Note: the PDK is modified. The flow below ran on ASAP7 with modified .lib files, in which the cells' delays, pin capacitances and power were randomly rescaled. The results are therefore not those of the original ASAP7. The other PDK files (.lef, .gds, wire RC) are unchanged.

## src/rtl/apb_pkg.sv

```systemverilog
// Shared types and helpers for the APB initiator bridge.
package apb_pkg;

  typedef enum logic [1:0] {
    IDLE   = 2'd0,
    SETUP  = 2'd1,
    ACCESS = 2'd2,
    RESP   = 2'd3
  } apb_mst_state_t;

  // Number of low address bits below one data word, cleared on PADDR.
  function automatic int unsigned apb_addr_lsb(input int unsigned data_width);
    return $clog2(data_width / 8);
  endfunction

endpackage

```

## src/rtl/apb_timeout_cnt.sv

```systemverilog
// ACCESS-phase wait limiter: loads the limit on clear, counts down on each
// stalled cycle and flags expiry at terminal count zero.
module apb_timeout_cnt #(
  parameter int CNT_W = 8
) (
  input  logic             PCLK,
  input  logic             PRESETn,
  input  logic             i_clear,
  input  logic             i_enable,
  input  logic [CNT_W-1:0] i_limit,
  output logic             o_expired
);

  logic [CNT_W-1:0] r_cnt;

  always_ff @(posedge PCLK or negedge PRESETn) begin
    if (!PRESETn) begin
      r_cnt <= '0;
    end else if (i_clear) begin
      r_cnt <= i_limit;
    end else if (i_enable && (r_cnt != '0)) begin
      r_cnt <= r_cnt - 1'b1;
    end
  end

  assign o_expired = (r_cnt == '0);

endmodule

```

## src/rtl/master_to_apb.sv

```systemverilog
// Initiator-side APB bridge: one valid/ready request in, one SETUP/ACCESS
// transfer out, one valid/ready response back. Optional ACCESS timeout is
// enabled by defining MASTER_TO_APB_TIMEOUT_EN.
//
// state  | meaning
// IDLE   | req_ready high, waiting for a request
// SETUP  | PSEL high, PENABLE low, single cycle
// ACCESS | PSEL and PENABLE high, waiting on PREADY (or timeout)
// RESP   | rsp_valid high, holding data/error until rsp_ready
module master_to_apb
  import apb_pkg::*;
#(
  parameter int ADDR_WIDTH     = 32,
  parameter int DATA_WIDTH     = 32,
  parameter int TIMEOUT_CYCLES = 255
) (
  input  logic                    PCLK,
  input  logic                    PRESETn,
  input  logic                    req_valid,
  output logic                    req_ready,
  input  logic                    req_write,
  input  logic [ADDR_WIDTH-1:0]   req_addr,
  input  logic [DATA_WIDTH-1:0]   req_wdata,
  input  logic [DATA_WIDTH/8-1:0] req_wstrb,
  output logic                    rsp_valid,
  input  logic                    rsp_ready,
  output logic [DATA_WIDTH-1:0]   rsp_rdata,
  output logic                    rsp_err,
  output logic [ADDR_WIDTH-1:0]   PADDR,
  output logic                    PSEL,
  output logic                    PENABLE,
  output logic                    PWRITE,
  output logic [DATA_WIDTH-1:0]   PWDATA,
  output logic [DATA_WIDTH/8-1:0] PSTRB,
  input  logic [DATA_WIDTH-1:0]   PRDATA,
  input  logic                    PREADY,
  input  logic                    PSLVERR
);

  localparam int unsigned ADDR_LSB = apb_addr_lsb(DATA_WIDTH);
  localparam logic [ADDR_WIDTH-1:0] ALIGN_MASK = {ADDR_WIDTH{1'b1}} << ADDR_LSB;

  apb_mst_state_t          r_state;
  logic [ADDR_WIDTH-1:0]   r_paddr;
  logic                    r_pwrite;
  logic [DATA_WIDTH-1:0]   r_pwdata;
  logic [DATA_WIDTH/8-1:0] r_pstrb;
  logic                    r_psel;
  logic                    r_penable;
  logic                    r_rsp_valid;
  logic [DATA_WIDTH-1:0]   r_rsp_rdata;
  logic                    r_rsp_err;
  logic                    w_expired;

`ifdef MASTER_TO_APB_TIMEOUT_EN
  localparam int TO_W = $clog2(TIMEOUT_CYCLES + 1);
  logic w_to_clear;
  logic w_to_enable;

  assign w_to_clear  = (r_state == SETUP);
  assign w_to_enable = (r_state == ACCESS) && !PREADY;

  apb_timeout_cnt #(.CNT_W(TO_W)) u_timeout (
    .PCLK      (PCLK),
    .PRESETn   (PRESETn),
    .i_clear   (w_to_clear),
    .i_enable  (w_to_enable),
    .i_limit   (TO_W'(TIMEOUT_CYCLES)),
    .o_expired (w_expired)
  );
`else
  logic w_unused_timeout;
  assign w_unused_timeout = |TIMEOUT_CYCLES;
  assign w_expired        = 1'b0;
`endif

  always_ff @(posedge PCLK or negedge PRESETn) begin
    if (!PRESETn) begin
      r_state     <= IDLE;
      r_paddr     <= '0;
      r_pwrite    <= 1'b0;
      r_pwdata    <= '0;
      r_pstrb     <= '0;
      r_psel      <= 1'b0;
      r_penable   <= 1'b0;
      r_rsp_valid <= 1'b0;
      r_rsp_rdata <= '0;
      r_rsp_err   <= 1'b0;
    end else begin
      case (r_state)
        IDLE: begin
          if (req_valid) begin
            r_paddr  <= req_addr & ALIGN_MASK;
            r_pwrite <= req_write;
            r_pwdata <= req_wdata;
            r_pstrb  <= req_write ? req_wstrb : '0;
            r_psel   <= 1'b1;
            r_state  <= SETUP;
          end
        end
        SETUP: begin
          r_penable <= 1'b1;
          r_state   <= ACCESS;
        end
        ACCESS: begin
          // A real PREADY wins over expiry in the limit cycle.
          if (PREADY) begin
            r_rsp_rdata <= r_pwrite ? '0 : PRDATA;
            r_rsp_err   <= PSLVERR;
            r_psel      <= 1'b0;
            r_penable   <= 1'b0;
            r_rsp_valid <= 1'b1;
            r_state     <= RESP;
          end else if (w_expired) begin
            r_rsp_rdata <= '0;
            r_rsp_err   <= 1'b1;
            r_psel      <= 1'b0;
            r_penable   <= 1'b0;
            r_rsp_valid <= 1'b1;
            r_state     <= RESP;
          end
        end
        RESP: begin
          if (rsp_ready) begin
            r_rsp_valid <= 1'b0;
            r_state     <= IDLE;
          end
        end
        default: r_state <= IDLE;
      endcase
    end
  end

  assign req_ready = (r_state == IDLE);
  assign rsp_valid = r_rsp_valid;
  assign rsp_rdata = r_rsp_rdata;
  assign rsp_err   = r_rsp_err;
  assign PADDR     = r_paddr;
  assign PSEL      = r_psel;
  assign PENABLE   = r_penable;
  assign PWRITE    = r_pwrite;
  assign PWDATA    = r_pwdata;
  assign PSTRB     = r_pstrb;

endmodule
```

## config.mk

```make
export PLATFORM = asap7
export DESIGN_NAME = master_to_apb
export DESIGN_NICKNAME = d
export VERILOG_FILES = /design/src/rtl/apb_pkg.sv /design/src/rtl/apb_timeout_cnt.sv /design/src/rtl/master_to_apb.sv
export SDC_FILE = /design/constraint.sdc
export NUM_CORES = 1
export LEC_CHECK = 0
export BC_NLDM_LIB_FILES = /design/modified/asap7sc7p5t_AO_RVT_FF_nldm_211120.lib /design/modified/asap7sc7p5t_INVBUF_RVT_FF_nldm_220122.lib /design/modified/asap7sc7p5t_OA_RVT_FF_nldm_211120.lib /design/modified/asap7sc7p5t_SIMPLE_RVT_FF_nldm_211120.lib /design/modified/asap7sc7p5t_SEQ_RVT_FF_nldm_220123.lib
export BUFFER_PORTS_ARGS = -buffer_cell BUFx4_ASAP7_75t_R
export CORE_ASPECT_RATIO = 1.25
export CORE_MARGIN = 2
export CORE_UTILIZATION = 51
export CORNER = BC
export DETAILED_ROUTE_END_ITERATION = 8
export GPL_ROUTABILITY_DRIVEN = 1
export PLACE_DENSITY = 0.9
export SYNTH_ARGS = -nofsm -noshare
export SYNTH_HDL_FRONTEND = slang
export SYNTH_SLANG_ARGS = --single-unit
```

## constraint.sdc

```tcl
# times in ps, capacitances in fF
create_clock -name PCLK -period 282 [get_ports PCLK]
set_input_delay 28.2 -clock PCLK [delete_from_list [all_inputs] [get_ports PCLK]]
set_output_delay 28.2 -clock PCLK [all_outputs]
set_load 0.5 [all_outputs]
```

## asap7_excerpts/config.mk

```make
# Some lines of asap7/config.mk
# The design's config.mk overrides what is set with ?=.
export DONT_USE_CELLS          = *x1p*_ASAP7* *xp*_ASAP7*
export DONT_USE_CELLS          += SDF* ICG*
export IO_PLACER_H             ?= M4
export IO_PLACER_V             ?= M5
export PLACE_DENSITY ?= 0.60
export MIN_ROUTING_LAYER       ?= M2
export MIN_CLK_ROUTING_LAYER   ?= M4
export MAX_ROUTING_LAYER       ?= M7
```

## asap7_excerpts/tech.lef

```lef
# Some lines of asap7/lef/asap7_tech_1x_201209.lef
LAYER M2
  TYPE ROUTING ;
  DIRECTION HORIZONTAL ;
  WIDTH 0.018 ;
  PITCH 0.045 0.036 ;
END M2
LAYER M3
  TYPE ROUTING ;
  DIRECTION VERTICAL ;
  PITCH 0.036 ;
  WIDTH 0.018 ;
END M3
LAYER M4
  TYPE ROUTING ;
  DIRECTION HORIZONTAL ;
  PITCH 0.048 ;
  WIDTH 0.024 ;
END M4
LAYER M5
  TYPE ROUTING ;
  DIRECTION VERTICAL ;
  PITCH 0.048 ;
  WIDTH 0.024 ;
END M5
LAYER M6
  TYPE ROUTING ;
  DIRECTION HORIZONTAL ;
  PITCH 0.064 ;
  WIDTH 0.032 ;
END M6
LAYER M7
  TYPE ROUTING ;
  DIRECTION VERTICAL ;
  PITCH 0.064 ;
  WIDTH 0.032 ;
  TYPE ROUTING ;
  DIRECTION VERTICAL ;
END M7
# Some lines of asap7/lef/asap7sc7p5t_28_R_1x_220121a.lef
SITE asap7sc7p5t
  CLASS CORE ;
  SIZE 0.054 BY 0.270 ;
END asap7sc7p5t
```

## asap7_excerpts/setRC.tcl

```tcl
# Some lines of asap7/setRC.tcl
# Resistance in kohm and capacitance in fF, per um of wire. Final timing uses extracted values instead.
set_layer_rc -layer M2 -resistance 4.62311E-02 -capacitance 1.84542E-01
set_layer_rc -layer M3 -resistance 3.63251E-02 -capacitance 1.53955E-01
set_layer_rc -layer M4 -resistance 2.03083E-02 -capacitance 1.89434E-01
set_layer_rc -layer M5 -resistance 1.93005E-02 -capacitance 1.71593E-01
set_layer_rc -layer M6 -resistance 1.18619E-02 -capacitance 1.76146E-01
set_layer_rc -layer M7 -resistance 1.25311E-02 -capacitance 1.47030E-01
set_wire_rc -signal -resistance 3.23151E-02 -capacitance 1.73323E-01
set_wire_rc -clock -resistance 5.13971E-02 -capacitance 1.44549E-01
```

## asap7_excerpts/modified/cells.lib

```liberty
/* Modified .lib (not the original ASAP7 values) */
/* An excerpt, not the whole library; the values are the modified ones that the flow read. It holds,
   for a selection of cell families, the type with the most total area after synthesis of run 1. It
   also covers part of the worst setup path after synthesis of run 1. Delay tables are given for
   some arcs of that path, cut to the rows and columns near its slews and loads. Further tables are
   examples, with their first few index points only. All files have the units and conditions of the
   first. Everything else is left out. */
/* /design/modified/asap7sc7p5t_AO_RVT_FF_nldm_211120.lib (modified) */
library (asap7sc7p5t_AO_RVT_FF_nldm_211120) {
  delay_model : table_lookup;
  capacitive_load_unit (1,ff);
  leakage_power_unit : "1pW";
  time_unit : "1ps";
  voltage_unit : "1V";
  input_threshold_pct_fall : 50;
  input_threshold_pct_rise : 50;
  nom_voltage : 0.77;
  output_threshold_pct_fall : 50;
  output_threshold_pct_rise : 50;
  slew_lower_threshold_pct_fall : 10;
  slew_lower_threshold_pct_rise : 10;
  slew_upper_threshold_pct_fall : 90;
  slew_upper_threshold_pct_rise : 90;
  lu_table_template (delay_template_7x7_x1) {
    variable_1 : input_net_transition;
    variable_2 : total_output_net_capacitance;
  }
  cell (AO21x1_ASAP7_75t_R) {
    area : 0.08748;
    leakage_power () {
      value : 78.7345;
    }
    pin (Y) {
      direction : output;
      function : "(A1 * A2) + (B)";
    }
    pin (A1) {
      direction : input;
      capacitance : 0.514607;
    }
    pin (A2) {
      direction : input;
      capacitance : 0.526364;
    }
    pin (B) {
      direction : input;
      capacitance : 0.526604;
    }
  }
  cell (AO21x2_ASAP7_75t_R) {
    area : 0.10206;
    pin (Y) {
      direction : output;
      function : "(A1 * A2) + (B)";
      timing () {
        related_pin : "A2";
        timing_sense : positive_unate;
        timing_type : combinational;
        cell_rise (delay_template_7x7_x1) {
          index_1 ("10, 20");
          index_2 ("1.44, 2.88, 5.76");
          values ( \
            "25.6923, 29.5576, 36.3449", \
            "29.7257, 33.6321, 40.3883" \
          );
        }
      }
    }
    pin (A1) {
      direction : input;
      capacitance : 0.514297;
    }
    pin (A2) {
      direction : input;
      capacitance : 0.527513;
    }
    pin (B) {
      direction : input;
      capacitance : 0.527723;
    }
  }
}
/* /design/modified/asap7sc7p5t_INVBUF_RVT_FF_nldm_220122.lib (modified) */
library (asap7sc7p5t_INVBUF_RVT_FF_nldm_211120) {
  lu_table_template (delay_template_7x7_x1) {
    variable_1 : input_net_transition;
    variable_2 : total_output_net_capacitance;
  }
  power_lut_template (power_template_7x7_x1) {
    variable_1 : input_transition_time;
    variable_2 : total_output_net_capacitance;
  }
  cell (BUFx2_ASAP7_75t_R) {
    area : 0.0729;
    leakage_power () {
      value : 57.4059;
    }
    pin (Y) {
      direction : output;
      function : "A";
    }
    pin (A) {
      direction : input;
      capacitance : 0.450093;
    }
  }
  cell (BUFx4f_ASAP7_75t_R) {
    area : 0.11664;
    pin (Y) {
      direction : output;
      function : "A";
      timing () {
        related_pin : "A";
        timing_sense : positive_unate;
        timing_type : combinational;
        cell_rise (delay_template_7x7_x1) {
          index_1 ("10, 20");
          index_2 ("2.88, 5.76, 11.52");
          values ( \
            "24.4214, 28.461, 35.7025", \
            "29.0638, 33.1144, 40.3241" \
          );
        }
      }
    }
    pin (A) {
      direction : input;
      capacitance : 0.850161;
    }
  }
  cell (INVx1_ASAP7_75t_R) {
    area : 0.04374;
    leakage_power () {
      value : 25.4406;
    }
    pin (Y) {
      direction : output;
      function : "!A";
      timing () {
        related_pin : "A";
        timing_sense : negative_unate;
        timing_type : combinational;
        cell_rise (delay_template_7x7_x1) {
          index_1 ("5, 10");
          index_2 ("0.72, 1.44");
          values ( \
            "6.53804, 9.02404", \
            "8.3986, 11.141" \
          );
        }
      }
      internal_power () {
        related_pin : "A";
        rise_power (power_template_7x7_x1) {
          index_1 ("5, 10");
          index_2 ("0.72, 1.44, 2.88");
          values ( \
            "0.0905461, 0.0932541, 0.0954761", \
            "0.0871804, 0.0888102, 0.0904597" \
          );
        }
      }
    }
    pin (A) {
      direction : input;
      capacitance : 0.492276;
    }
  }
}
/* /design/modified/asap7sc7p5t_OA_RVT_FF_nldm_211120.lib (modified) */
library (asap7sc7p5t_OA_RVT_FF_nldm_211120) {
  lu_table_template (delay_template_7x7_x1) {
    variable_1 : input_net_transition;
    variable_2 : total_output_net_capacitance;
  }
  cell (OA21x2_ASAP7_75t_R) {
    area : 0.10206;
    leakage_power () {
      value : 75.7715;
    }
    pin (Y) {
      direction : output;
      function : "(A1 * B) + (A2 * B)";
      timing () {
        related_pin : "A1";
        timing_sense : positive_unate;
        timing_type : combinational;
        cell_rise (delay_template_7x7_x1) {
          index_1 ("5, 10, 20");
          index_2 ("1.44, 2.88, 5.76");
          values ( \
            "30.14, 35.0166, 43.3698", \
            "32.9563, 37.834, 46.1807", \
            "38.3559, 43.1834, 51.5131" \
          );
        }
      }
    }
    pin (A1) {
      direction : input;
      capacitance : 0.537971;
    }
    pin (A2) {
      direction : input;
      capacitance : 0.564186;
    }
    pin (B) {
      direction : input;
      capacitance : 0.553599;
    }
  }
}
/* /design/modified/asap7sc7p5t_SIMPLE_RVT_FF_nldm_211120.lib (modified) */
library (asap7sc7p5t_SIMPLE_RVT_FF_nldm_250407) {
  lu_table_template (delay_template_7x7) {
    variable_1 : input_net_transition;
    variable_2 : total_output_net_capacitance;
  }
  power_lut_template (power_template_7x7) {
    variable_1 : input_transition_time;
    variable_2 : total_output_net_capacitance;
  }
  cell (AND2x2_ASAP7_75t_R) {
    area : 0.08748;
    cell_leakage_power : 90.4756;
    leakage_power () {
      value : 90.4756;
    }
    pin (Y) {
      direction : output;
      function : "(A * B)";
      internal_power () {
        related_pin : "B";
        rise_power (power_template_7x7) {
          index_1 ("5, 10");
          index_2 ("1.44, 2.88");
          values ( \
            "0.323385, 0.334184", \
            "0.318496, 0.327935" \
          );
        }
      }
    }
    pin (A) {
      direction : input;
      capacitance : 0.571182;
    }
    pin (B) {
      direction : input;
      capacitance : 0.582781;
    }
  }
  cell (AND2x4_ASAP7_75t_R) {
    area : 0.1458;
    pin (Y) {
      direction : output;
      function : "(A * B)";
      timing () {
        related_pin : "A";
        timing_sense : positive_unate;
        timing_type : combinational;
        cell_fall (delay_template_7x7) {
          index_1 ("10, 20");
          index_2 ("2.88, 5.76");
          values ( \
            "25.5526, 29.1232", \
            "30.8379, 34.4056" \
          );
        }
      }
    }
    pin (A) {
      direction : input;
      capacitance : 1.13957;
    }
    pin (B) {
      direction : input;
      capacitance : 1.09817;
    }
  }
  cell (NAND2x2_ASAP7_75t_R) {
    area : 0.1458;
    cell_leakage_power : 147.507;
    leakage_power () {
      value : 147.507;
    }
    pin (Y) {
      direction : output;
      function : "(!A) + (!B)";
      timing () {
        related_pin : "B";
        timing_sense : negative_unate;
        timing_type : combinational;
        cell_rise (delay_template_7x7) {
          index_1 ("10, 20");
          index_2 ("1.44, 2.88");
          values ( \
            "9.19065, 11.6486", \
            "11.7975, 15.0392" \
          );
        }
      }
    }
    pin (A) {
      direction : input;
      capacitance : 1.95215;
    }
    pin (B) {
      direction : input;
      capacitance : 2.06624;
    }
  }
  cell (NOR2x1_ASAP7_75t_R) {
    area : 0.08748;
    cell_leakage_power : 45.4142;
    leakage_power () {
      value : 45.4142;
    }
    pin (Y) {
      direction : output;
      function : "(!A * !B)";
      timing () {
        related_pin : "A";
        timing_sense : negative_unate;
        timing_type : combinational;
        cell_rise (delay_template_7x7) {
          index_1 ("5, 10, 20");
          index_2 ("0.72, 1.44");
          values ( \
            "8.03138, 10.2675", \
            "9.47399, 11.7814", \
            "11.3325, 14.0836" \
          );
        }
      }
    }
    pin (A) {
      direction : input;
      capacitance : 1.02407;
    }
    pin (B) {
      direction : input;
      capacitance : 1.03794;
    }
  }
  cell (OR3x1_ASAP7_75t_R) {
    area : 0.08748;
    cell_leakage_power : 58.2454;
    leakage_power () {
      value : 58.2454;
    }
    pin (Y) {
      direction : output;
      function : "(A) + (B) + (C)";
      timing () {
        related_pin : "A";
        timing_sense : positive_unate;
        timing_type : combinational;
        cell_rise (delay_template_7x7) {
          index_1 ("5, 10");
          index_2 ("0.72, 1.44");
          values ( \
            "14.2793, 17.2545", \
            "16.2908, 19.2698" \
          );
        }
      }
    }
    pin (A) {
      direction : input;
      capacitance : 0.647158;
    }
    pin (B) {
      direction : input;
      capacitance : 0.607055;
    }
    pin (C) {
      direction : input;
      capacitance : 0.639805;
    }
  }
  cell (TIEHIx1_ASAP7_75t_R) {
    area : 0.04374;
    cell_leakage_power : 0.553501;
    leakage_power () {
      value : 0.553501;
    }
    pin (H) {
      direction : output;
      function : "1";
    }
  }
}
/* /design/modified/asap7sc7p5t_SEQ_RVT_FF_nldm_220123.lib (modified) */
library (asap7sc7p5t_SEQ_RVT_FF_nldm_220123) {
  lu_table_template (delay_template_7x7) {
    variable_1 : input_net_transition;
    variable_2 : total_output_net_capacitance;
  }
  power_lut_template (passive_power_template_7x1) {
    variable_1 : input_transition_time;
  }
  cell (DFFASRHQNx1_ASAP7_75t_R) {
    area : 0.37908;
    leakage_power () {
      value : 108.682;
    }
    pin (QN) {
      direction : output;
      function : "IQN";
      timing () {
        related_pin : "CLK";
        timing_sense : non_unate;
        timing_type : rising_edge;
        cell_fall (delay_template_7x7) {
          index_1 ("5, 10, 20");
          index_2 ("0.72, 1.44, 2.88");
          values ( \
            "54.4184, 60.2566, 69.6673", \
            "56.7014, 62.5471, 71.9588", \
            "60.8766, 66.7131, 76.1377" \
          );
        }
      }
    }
    pin (CLK) {
      direction : input;
      capacitance : 0.437742;
      internal_power () {
        when : "(!D * !RESETN * !SETN * !QN)";
        rise_power (passive_power_template_7x1) {
          index_1 ("5, 10");
          values ( \
            "0.264255, 0.260431" \
          );
        }
      }
    }
    pin (D) {
      direction : input;
      capacitance : 0.542383;
    }
    pin (RESETN) {
      direction : input;
      capacitance : 0.698531;
    }
    pin (SETN) {
      direction : input;
      capacitance : 1.01308;
    }
    ff (IQN,IQNN) {
      clear : "!SETN";
      clocked_on : "CLK";
      next_state : "!D";
      preset : "!RESETN";
    }
  }
}
```

# results with the modified .lib
# --- Use of the excerpt's cells after synthesis of run 1 ---
synth_cell_usage:
  columns: ["lib_cell", "n", "area_um2"]
  rows:
  - ["DFFASRHQNx1", 105, 39.803]
  - ["AND2x2", 96, 8.398]
  - ["INVx1", 105, 4.593]
  - ["AO21x1", 50, 4.374]
  - ["OA21x2", 36, 3.674]
  - ["OR3x1", 33, 2.887]
  - ["AO21x2", 20, 2.041]
  - ["BUFx2", 18, 1.312]
  - ["NAND2x2", 2, 0.292]
  - ["NOR2x1", 3, 0.262]
  - ["AND2x4", 1, 0.146]
  - ["BUFx4f", 1, 0.117]
  - ["TIEHIx1", 1, 0.044]
  - ["other types (8)", 20, 2.697]
  - ["total", 491, 70.640]

# --- Slew, load and delay along the worst setup path after synthesis of run 1 ---
# OpenSTA, ideal clock, no wires.
synth_launch:
  path_type: "register to register"
  launch_clock_arrival_ps: 0.0
synth_path_arcs:
  columns: ["lib_cell", "pins", "edge_in_out", "input_slew_ps", "fanout", "output_load_fF", "arc_delay_ps"]
  rows:
  - ["DFFASRHQNx1", "CLK to QN", "rise to fall", 0.0, 2, 2.13, 62.5]
  - ["BUFx6f", "A to Y", "fall to fall", 34.0, 10, 6.57, 38.1]
  - ["AND2x4", "A to Y", "fall to fall", 17.5, 3, 3.59, 30.4]
  - ["NAND2x2", "B to Y", "fall to rise", 13.0, 4, 2.39, 11.8]
  - ["BUFx6f", "A to Y", "rise to rise", 13.5, 10, 6.61, 27.8]
  - ["BUFx4f", "A to Y", "rise to rise", 17.8, 10, 5.27, 31.4]
  - ["AO21x2", "A2 to Y", "rise to rise", 19.9, 1, 0.54, 27.2]
synth_capture:
  arrival_ps: 229.1
  required_ps: 259.8
  setup_slack_ps: 30.7

# results with the modified .lib
==> results.yml, run 1 <==
detailed_routing:
  vias: 5871
  wirelength_m2_microns: 619
  drtIter0Drc: 172
  wl_m3_microns: 1064
  via_per_inst: 5.912
  drt_wl_total_microns: 2090
  wl_per_cell_microns: 2.105
  dr.pass1.iters: 4
  wl_m4_microns: 287
  drtAntennaViolNets: 0
  dr.max_layer_used: "M5"
  drc: 0
sta:
  tightest_slew_ps: 131.8
  whs_ps: 4.386
  hold_viol_final: 0
  finalSetupViolCount: 0
  period_share_pct: 96.43
  max_slew_margin_pct: 58.81
  drv_slew: 0
  clock_skew_ps: 5.029
  fmax_ghz: 3.677
  fin_tns_setup_ps: 0
  rsz0062_at_grt: "no"
  fin_crit_ps: 271.9
worst_setup_path:
  crit_path_cell_trace: "AND3x4 -> BUFx6f -> AND2x2 -> AO21x2 -> BUFx2"
  cp_data_required_time_ps: 352
  crit_type: "flip-flop to flip-flop"
  crit_fanout: 28
  critPathCaptureType: "flip-flop"
  crit_path_top_delay_cell: "DFFASRHQNx1"
  cp-start-kind: "flip-flop"
  cpPeakStageDelay_ps: 84
  arrival_ps: 342
synth:
  postSynthAreaPerCell_sq_um: 0.1439
  synth.area.top_cells: "DFFASRHQNx1, AND2x2, INVx1, AO21x1, OA21x2"
  synth_xor_area_share_pct: 0
  synth.top_cell.area_share_pct: 56.35
  netlist_area_sq_um: 70.64
  synth.largest_area_cell: "DFFASRHQNx1"
  synth_compound_area_share_pct: 14.61
  synth_fa_ha_area_share_pct: 0
  synth_cells: 491
  ys_types: 21
  synth_seq_cells: 105
  synth_warnings: 1
  synth-seq-area-share_pct: 56.35
  synth_comb_area_leader: "simple AND/OR/NAND/NOR gates"
  synthSimpleGateAreaFrac_pct: 17.87
floorplan:
  die-area_sq_um: 249.2
  die_h_microns: 17.16
  fp-row-count: 48
  initial_core_util_pct: 52.30
  core_sq_um: 135.1
  die_w_microns: 14.53
  ios: 213
power:
  clkPwrFrac_pct: 10.6
  seqPwrFrac_pct: 33.8
  power_density_mw_per_mm2: 22450
  p_switching_uw: 789.3
  max-vdd-ir-drop_mv: 9.112
  internal_power_mw: 1.609
  netSwitchingFraction_pct: 32.91
  p_total_mw: 2.399
  leakage_nw: 41.42
  p_comb_share_pct: 55.6
layout:
  n_fill_cell: 576
  num_antenna_cells: 0
  final_cells: 993
  areaGrowthSynthToFinish_pct: 51.23
  drive_above_1_share_pct: 54.40
  fin_nets: 999
placement:
  numPlacedInstances: 887
  dpl.hpwl_microns: 1523
  numPortBuffers: 208
  gp_routability_congestion: 0.5870
clocking:
  htree_levels: 3
  ctsLongestPathBuffers: 2
  path_clk_slew_ps: 36
  cts_made_buffers: 9
  clk_latency_ps: 87
  clkSinkCount: 105
  cts_root_buffer: "BUFx4"
  cts_tree: "done"
min_path:
  holdCritPathClass: "input pin to flip-flop"
global_routing:
  grt_pass1_wl_microns: 3199
  grt_pass1_vias: 5874
  track_usage_pct: 10.03
  grt_start_max_net_pins: 41
  overflow: 0
status:
  status: "finished clean"
flow_run:
  maxCapViolCount: 0
stage by stage:
| step | util, % | instance area, sq um | setup WS (ps) |
|---|---|---|---|
| 2_1_floorplan | - | 75.23 | 30.67 |
| 3_3_place_gp | 72.69 | 98.18 | 18.09 |
| 3_5_place_dp | 72.69 | 98.18 | 13.46 |
| 4_1_cts | 78.71 | 106.3 | 0.5749 |
| 5_1_grt | 79.09 | 106.8 | 2.715 |
| 6_report | 79.09 | 106.8 | 10.05 |
path summary, 6_finish.rpt:
check / slack, ps / end / start / cells after the start
max: 10 / PADDR[25] / r_state[1] / 5
min: 4 / r_state[0] / rsp_ready / 4
max reg2reg: 10 / PADDR[25] / r_state[1] / 5
min reg2reg: 71 / PWDATA[4] / PWDATA[4] / 2
max in group asynchronous: 208 / rsp_valid / PRESETn / 4
min in group asynchronous: 14 / PADDR[21] / PRESETn / 4
sequential cells by signal, summed over array words and instances, names as in the netlist, 2 cells and up:
name / cells
PADDR: 30
PWDATA: 32
PSTRB: 4
r_state: 2
rsp_rdata: 32
Yosys cell counts:
master	instances
AOI21x1	1
BUFx4f	1
AND3x1	5
INVx1	105
DFFASRHQNx1	105
BUFx12f	3
AND3x4	1
NAND2x2	2
OAI21x1	1
AND2x2	96
NOR2x1	3
BUFx2	18
TIEHIx1	1
BUFx3	3
AO21x1	50
OR3x1	33
AO21x2	20
AND2x4	1
BUFx6f	5
OA21x2	36
TIELOx1	1
critical path: cells and delay by family, from the launching register on:
family,cells,cell delay (ps)
compound gates,1,20
buf+inv,2,61
simple gates,2,82
flops,1,84
power by group through the flow:
stage | Clock [mW] | Sequential [mW] | Combinational (mW)
floorplan | 0 | 0.809 | 0.708
global placement | 0 | 0.821 | 1.23
detailed placement | 0 | 0.826 | 1.26
CTS | 0.253 | 0.808 | 1.32
global route | 0.269 | 0.822 | 1.40
finish | 0.255 | 0.811 | 1.33
cell type report:
type / count / area (sq um) / area share (%)
Sequential cell: 105 / 39.80 / 37.26
Timing Repair Buffer: 315 / 30.22 / 28.29
Multi-Input combinational cell: 249 / 22.95 / 21.48
Tie cell: 107 / 4.680 / 4.381
Inverter: 105 / 4.607 / 4.313
Tap cell: 96 / 2.799 / 2.620
Clock buffer: 9 / 0.9185 / 0.8598
Clock inverter: 7 / 0.8456 / 0.7916
layout by cell type, fill, tap and decap left out, drive strengths merged:
cell       synthesis  routed
BUF               30     324
INV              105     111
DFFASRHQN        105     105
TIEHI              1     105
AND2              97      97
AO21              70      70
OA21              36      36
OR3               33      33
AND3               6       6
NOR2               3       3
NAND2              2       2
TIELO              1       2
OAI21              1       1
AOI21              1       1
CKINVDC            0       1
cell families (layout without fill, tap and decap cells):
logic type,Yosys count,after routing
AO/OA/AOI/OAI,108,108
AND/OR/NAND/NOR,141,141
flip-flops,105,105
buffers and inverters,135,436
other,2,107
per-layer routing:
metal  up-vias  global-route usage [%]
M1        2181                       -
M2        3073                   18.60
M3         498                   21.41
M4         119                   5.038
M5           0                   3.737
M6           0                       0
M7           -                       0
timing repair:
item | in CTS | in global routing
pin swaps | 0 | 1
gates resized for setup | 3 | 2
gates cloned | 0 | 1
setup endpoints to repair | 2 | 5
setup buffers | 2 | 3
hold endpoints to repair | 98 | 0
hold buffers | 84 | 0
(Power assumes the default switching activity.)
==> run 2, diff against run 1 <==
clock period = 310 ps   (was 282 ps; I/O delays follow)
# results with the modified .lib
==> results.yml, run 2 (synthesis gave the netlist of run 1 again) <==
status:
  status: "finished clean"
clocking:
  path_clk_slew_ps: 36
  cts_made_buffers: 9
  clkSinkCount: 105
  htree_levels: 3
  ctsLongestPathBuffers: 2
  cts_root_buffer: "BUFx4"
  cts_tree: "done"
  clk_latency_ps: 86
layout:
  num_antenna_cells: 0
  drive_above_1_share_pct: 54.14
  areaGrowthSynthToFinish_pct: 50.73
  final_cell_mix: "BUFx4, DFFASRHQNx1, TIEHIx1, INVx1, AND2x2"
  final_common_cell: "BUFx4"
  fin_nets: 996
  n_fill_cell: 579
power:
  netSwitchingFraction_pct: 32.66
  internal_power_mw: 1.465
  p_switching_uw: 710.5
  power_density_mw_per_mm2: 20430
  p_total_mw: 2.176
  max-vdd-ir-drop_mv: 8.133
  clkPwrFrac_pct: 11.0
  p_comb_share_pct: 55.0
  leakage_nw: 41.04
  seqPwrFrac_pct: 33.9
detailed_routing:
  drtIter0Drc: 106
  dr.pass1.iters: 4
  drt_wl_total_microns: 2100
  via_per_inst: 6.009
  drc: 0
  wl_per_cell_microns: 2.121
  vias: 5949
  drtAntennaViolNets: 0
placement:
  numPortBuffers: 208
  gp_routability_congestion: 0.5696
  dpl.hpwl_microns: 1538
min_path:
  holdCritPathClass: "input pin to flip-flop"
  min_from: "rsp_ready"
sta:
  finalSetupViolCount: 0
  clock_skew_ps: 4.821
  max_slew_margin_pct: 23.21
  drv_slew: 0
  rsz0062_at_grt: "no"
  fin_crit_ps: 293.1
  tightest_slew_ps: 245.7
  whs_ps: 9.740
  fin_tns_setup_ps: 0
  period_share_pct: 94.54
  hold_viol_final: 0
  fmax_ghz: 3.412
worst_setup_path:
  cp_num_buf_inv: 3
  cp_data_required_time_ps: 279
  crit_type: "flip-flop to primary output"
  cpPeakStageDelay_ps: 64
  r2r-start: "r_state[1]"
  crit_path_top_delay_cell: "DFFASRHQNx1"
  crit_fanout: 33
  arrival_ps: 262
  startpoint: "PWRITE"
  critPathCaptureType: "primary output"
  cp-start-kind: "flip-flop"
  crit_path_cell_trace: "BUFx5 -> INVx1 -> BUFx4"
  path_delay_family: "buffers and inverters"
floorplan:
  core_sq_um: 135.1
  ios: 213
  fp-row-count: 48
  die_h_microns: 17.16
  die_w_microns: 14.53
  initial_core_util_pct: 52.30
  die-area_sq_um: 249.2
global_routing:
  grt_pass1_vias: 5992
  grt_pass1_wl_microns: 3241
  track_usage_pct: 10.15
  overflow: 0
  grt_start_max_net_pins: 50
flow_run:
  maxCapViolCount: 0
[run 2: cell count changes in the layout (fill, tap and decap cells not counted), moves of 2 or more]
cell | before | now
BUFx3 | 9 | 4
INVx5 | 3 | 1
INVx6 | 0 | 2
INVx3 | 3 | 1
BUFx2 | 85 | 88
[run 2: worst reg2reg max path: stages, from the launching register on]
cell,delay [ps]
DFFASRHQNx1,86
AND3x4,59
BUFx6f,44
AND3x1,34
BUFx2,24
AO21x1,18
[run 2: path summary, 6_finish.rpt]
check	end	slack, ps	cells past startpoint
setup / recovery	PWRITE	17	3
hold / removal	r_state[1]	10	4
setup reg to reg	PSTRB[3]	26	5
hold reg to reg	PSTRB[2]	71	2
max in group asynchronous	PWDATA[3]	190	4
min in group asynchronous	PWDATA[10]	15	4
[run 2: metal layers]
| layer | routed length (microns) | global-route usage [%] |
|---|---|---|
| M2 | 600 | 18.45 |
| M3 | 994 | 20.11 |
| M4 | 304 | 5.038 |
| M5 | 200 | 6.354 |
| M6 | 0 | 0 |
| M7 | 0 | 0 |
[run 2: layout make-up]
type	count	area (sq um)	share of cell area, %
repair buffers	312	29.79	27.97
clock buffers	11	1.108	1.041
tie cells	107	4.680	4.395
multi-input cells	249	22.95	21.55
flip-flops and latches	105	39.80	37.38
well taps	96	2.799	2.629
inverters	105	4.593	4.313
clock inverters	5	0.7582	0.7120
[run 2: repair_timing]
item	in CTS	in global routing
pin swaps	0	0
setup buffers	0	2
setup endpoints to repair	1	2
hold buffers	87	0
resized for setup	1	1
hold endpoints to repair	122	0
[run 2: metrics by stage]
step | setup slack, ps | util [%] | instance area, sq um | std cells
2_1_floorplan | 58.67 | - | 75.23 | 596
3_3_place_gp | 40.91 | 72.56 | 98.01 | 885
3_5_place_dp | 34.54 | 72.56 | 98.01 | 885
4_1_cts | 5.623 | 78.66 | 106.2 | 988
5_1_grt | 1.895 | 78.83 | 106.5 | 990
6_report | 16.93 | 78.83 | 106.5 | 990
[run 2: power groups by stage]
stage / logic (mW) / registers (mW) / clock network (mW)
final: 1.20 / 0.738 / 0.240
after CTS: 1.19 / 0.741 / 0.241
after floorplan: 0.644 / 0.736 / 0
after global placement: 1.12 / 0.748 / 0
after global routing: 1.26 / 0.749 / 0.255
after detailed placement: 1.14 / 0.753 / 0
==> run 3, diff against run 2 <==
==> constraint.sdc (replaced) <==
# times in ps, capacitances in fF
create_clock -name PCLK -period 310 [get_ports PCLK]
set_input_delay 31 -clock PCLK [delete_from_list [all_inputs] [get_ports PCLK]]
set_output_delay 31 -clock PCLK [all_outputs]
set_load 5 [all_outputs]
# results with the modified .lib
==> results.yml, run 3 (synthesis gave the netlist of run 1 again) <==
min_path:
  hold_depth: 4
  holdCritPathClass: "input pin to flip-flop"
  min_from: "rsp_ready"
  min_to: "r_state[1]"
floorplan:
  ios: 213
  die_h_microns: 17.16
  die-area_sq_um: 249.2
  initial_core_util_pct: 52.30
  core_sq_um: 135.1
  fp-row-count: 48
  die_w_microns: 14.53
sta:
  drv_slew: 0
  fmax_ghz: 3.341
  clock_skew_ps: 4.783
  fin_crit_ps: 299.3
  fin_tns_setup_ps: 0
  tightest_slew_ps: 245.7
  rsz0062_at_grt: "no"
  period_share_pct: 96.55
  max_slew_margin_pct: 23.20
  hold_viol_final: 0
  finalSetupViolCount: 0
clocking:
  clkSinkCount: 105
  cts_tree: "done"
  cts_made_buffers: 9
  cts_root_buffer: "BUFx4"
  path_clk_slew_ps: 36
  clk_latency_ps: 86
  htree_levels: 3
  ctsLongestPathBuffers: 2
worst_setup_path:
  critPathCaptureType: "flip-flop"
  r2r_slack_ps: 11
  cp-start-kind: "flip-flop"
  worst-r2r-cell-count: 6
  cp_data_required_time_ps: 377
  crit_fanout: 23
  crit_type: "flip-flop to flip-flop"
  reg2reg_to: "PSTRB[3]"
  r2r-start: "r_state[0]"
  arrival_ps: 366
detailed_routing:
  via_per_inst: 6.012
  drc: 0
  drtIter0Drc: 140
  dr.pass1.iters: 4
  drt_wl_total_microns: 2103
  vias: 5952
  wl_per_cell_microns: 2.124
  drtAntennaViolNets: 0
placement:
  gp_routability_congestion: 0.5696
  dpl.hpwl_microns: 1538
  numPortBuffers: 208
layout:
  utilization_pct: 78.85
  ff_latch_area_sq_um: 39.80
  areaGrowthSynthToFinish_pct: 50.77
  multi_input_area_sq_um: 22.95
  n_fill_cell: 581
  num_antenna_cells: 0
  fin_nets: 996
  final_cell_mix: "BUFx4, DFFASRHQNx1, TIEHIx1, INVx1, AND2x2"
  drive_above_1_share_pct: 54.14
  final_common_cell: "BUFx4"
global_routing:
  overflow: 0
  grt_pass1_wl_microns: 3249
  grt_start_max_net_pins: 50
  track_usage_pct: 10.18
  grt_pass1_vias: 6012
status:
  status: "finished clean"
power:
  power_density_mw_per_mm2: 24230
  p_total_mw: 2.581
  leakage_nw: 41.07
  max-vdd-ir-drop_mv: 9.929
flow_run:
  maxCapViolCount: 0
[run 3: final cells by class]
class / instances / share of cell area [%]
sequential: 105 / 37.37
timing repair buffer: 312 / 27.99
multi-input combinational: 249 / 21.55
tie: 107 / 4.394
inverter: 105 / 4.312
tap: 96 / 2.628
clock buffer: 11 / 1.040
clock inverter: 5 / 0.7118
[run 3: worst max path at each step]
stage	from	end	slack [ps]
2_1_floorplan	r_state[1]	PADDR[24]	50
3_3_place_gp	r_state[1]	rsp_rdata[5]	41
3_5_place_dp	r_state[0]	PADDR[10]	35
4_1_cts	PWRITE	PWRITE	9
5_1_grt	r_state[0]	PSTRB[3]	3
6_report	r_state[0]	PSTRB[3]	11
[run 3: routing by layer]
layer  global-route usage (%)  vias to the layer above  wire [microns]
M7                          0                        -               0
M2                      18.45                     3080             598
M3                      20.28                      535            1002
M1                          -                     2175               -
M6                          0                        0               0
M4                      5.038                      162             305
M5                      6.276                        0             197
[run 3: where the power goes]
part | internal, mW | switching [mW]
clock network | 0.0814 | 0.159
registers | 0.672 | 0.0653
logic | 0.719 | 0.884
[run 3: through the flow]
step           worst slack (ps)  cells  hold slack [ps]  instance area, sq um
5_1_grt                   2.958    990            5.757                 106.5
3_5_place_dp              34.54    885            64.08                 98.01
2_1_floorplan             49.69    596            5.814                 75.23
6_report                  10.71    990            10.04                 106.5
4_1_cts                   8.598    990            6.687                 106.5
3_3_place_gp              40.91    885            64.48                 98.01
[run 3: repair_timing]
action                                 CTS  global route
resized for setup                        2             0
endpoints found under the hold margin  122             0
setup buffers                            2             0
hold buffers                            87             0
setup endpoints to repair                2             0
[run 3: worst max-delay path, cell delays in order (launching register included)]
cell         delay, ps
DFFASRHQNx1         78
BUFx6f              34
AND3x4              48
BUFx6f              44
AND3x1              32
BUFx2               24
AO21x1              18
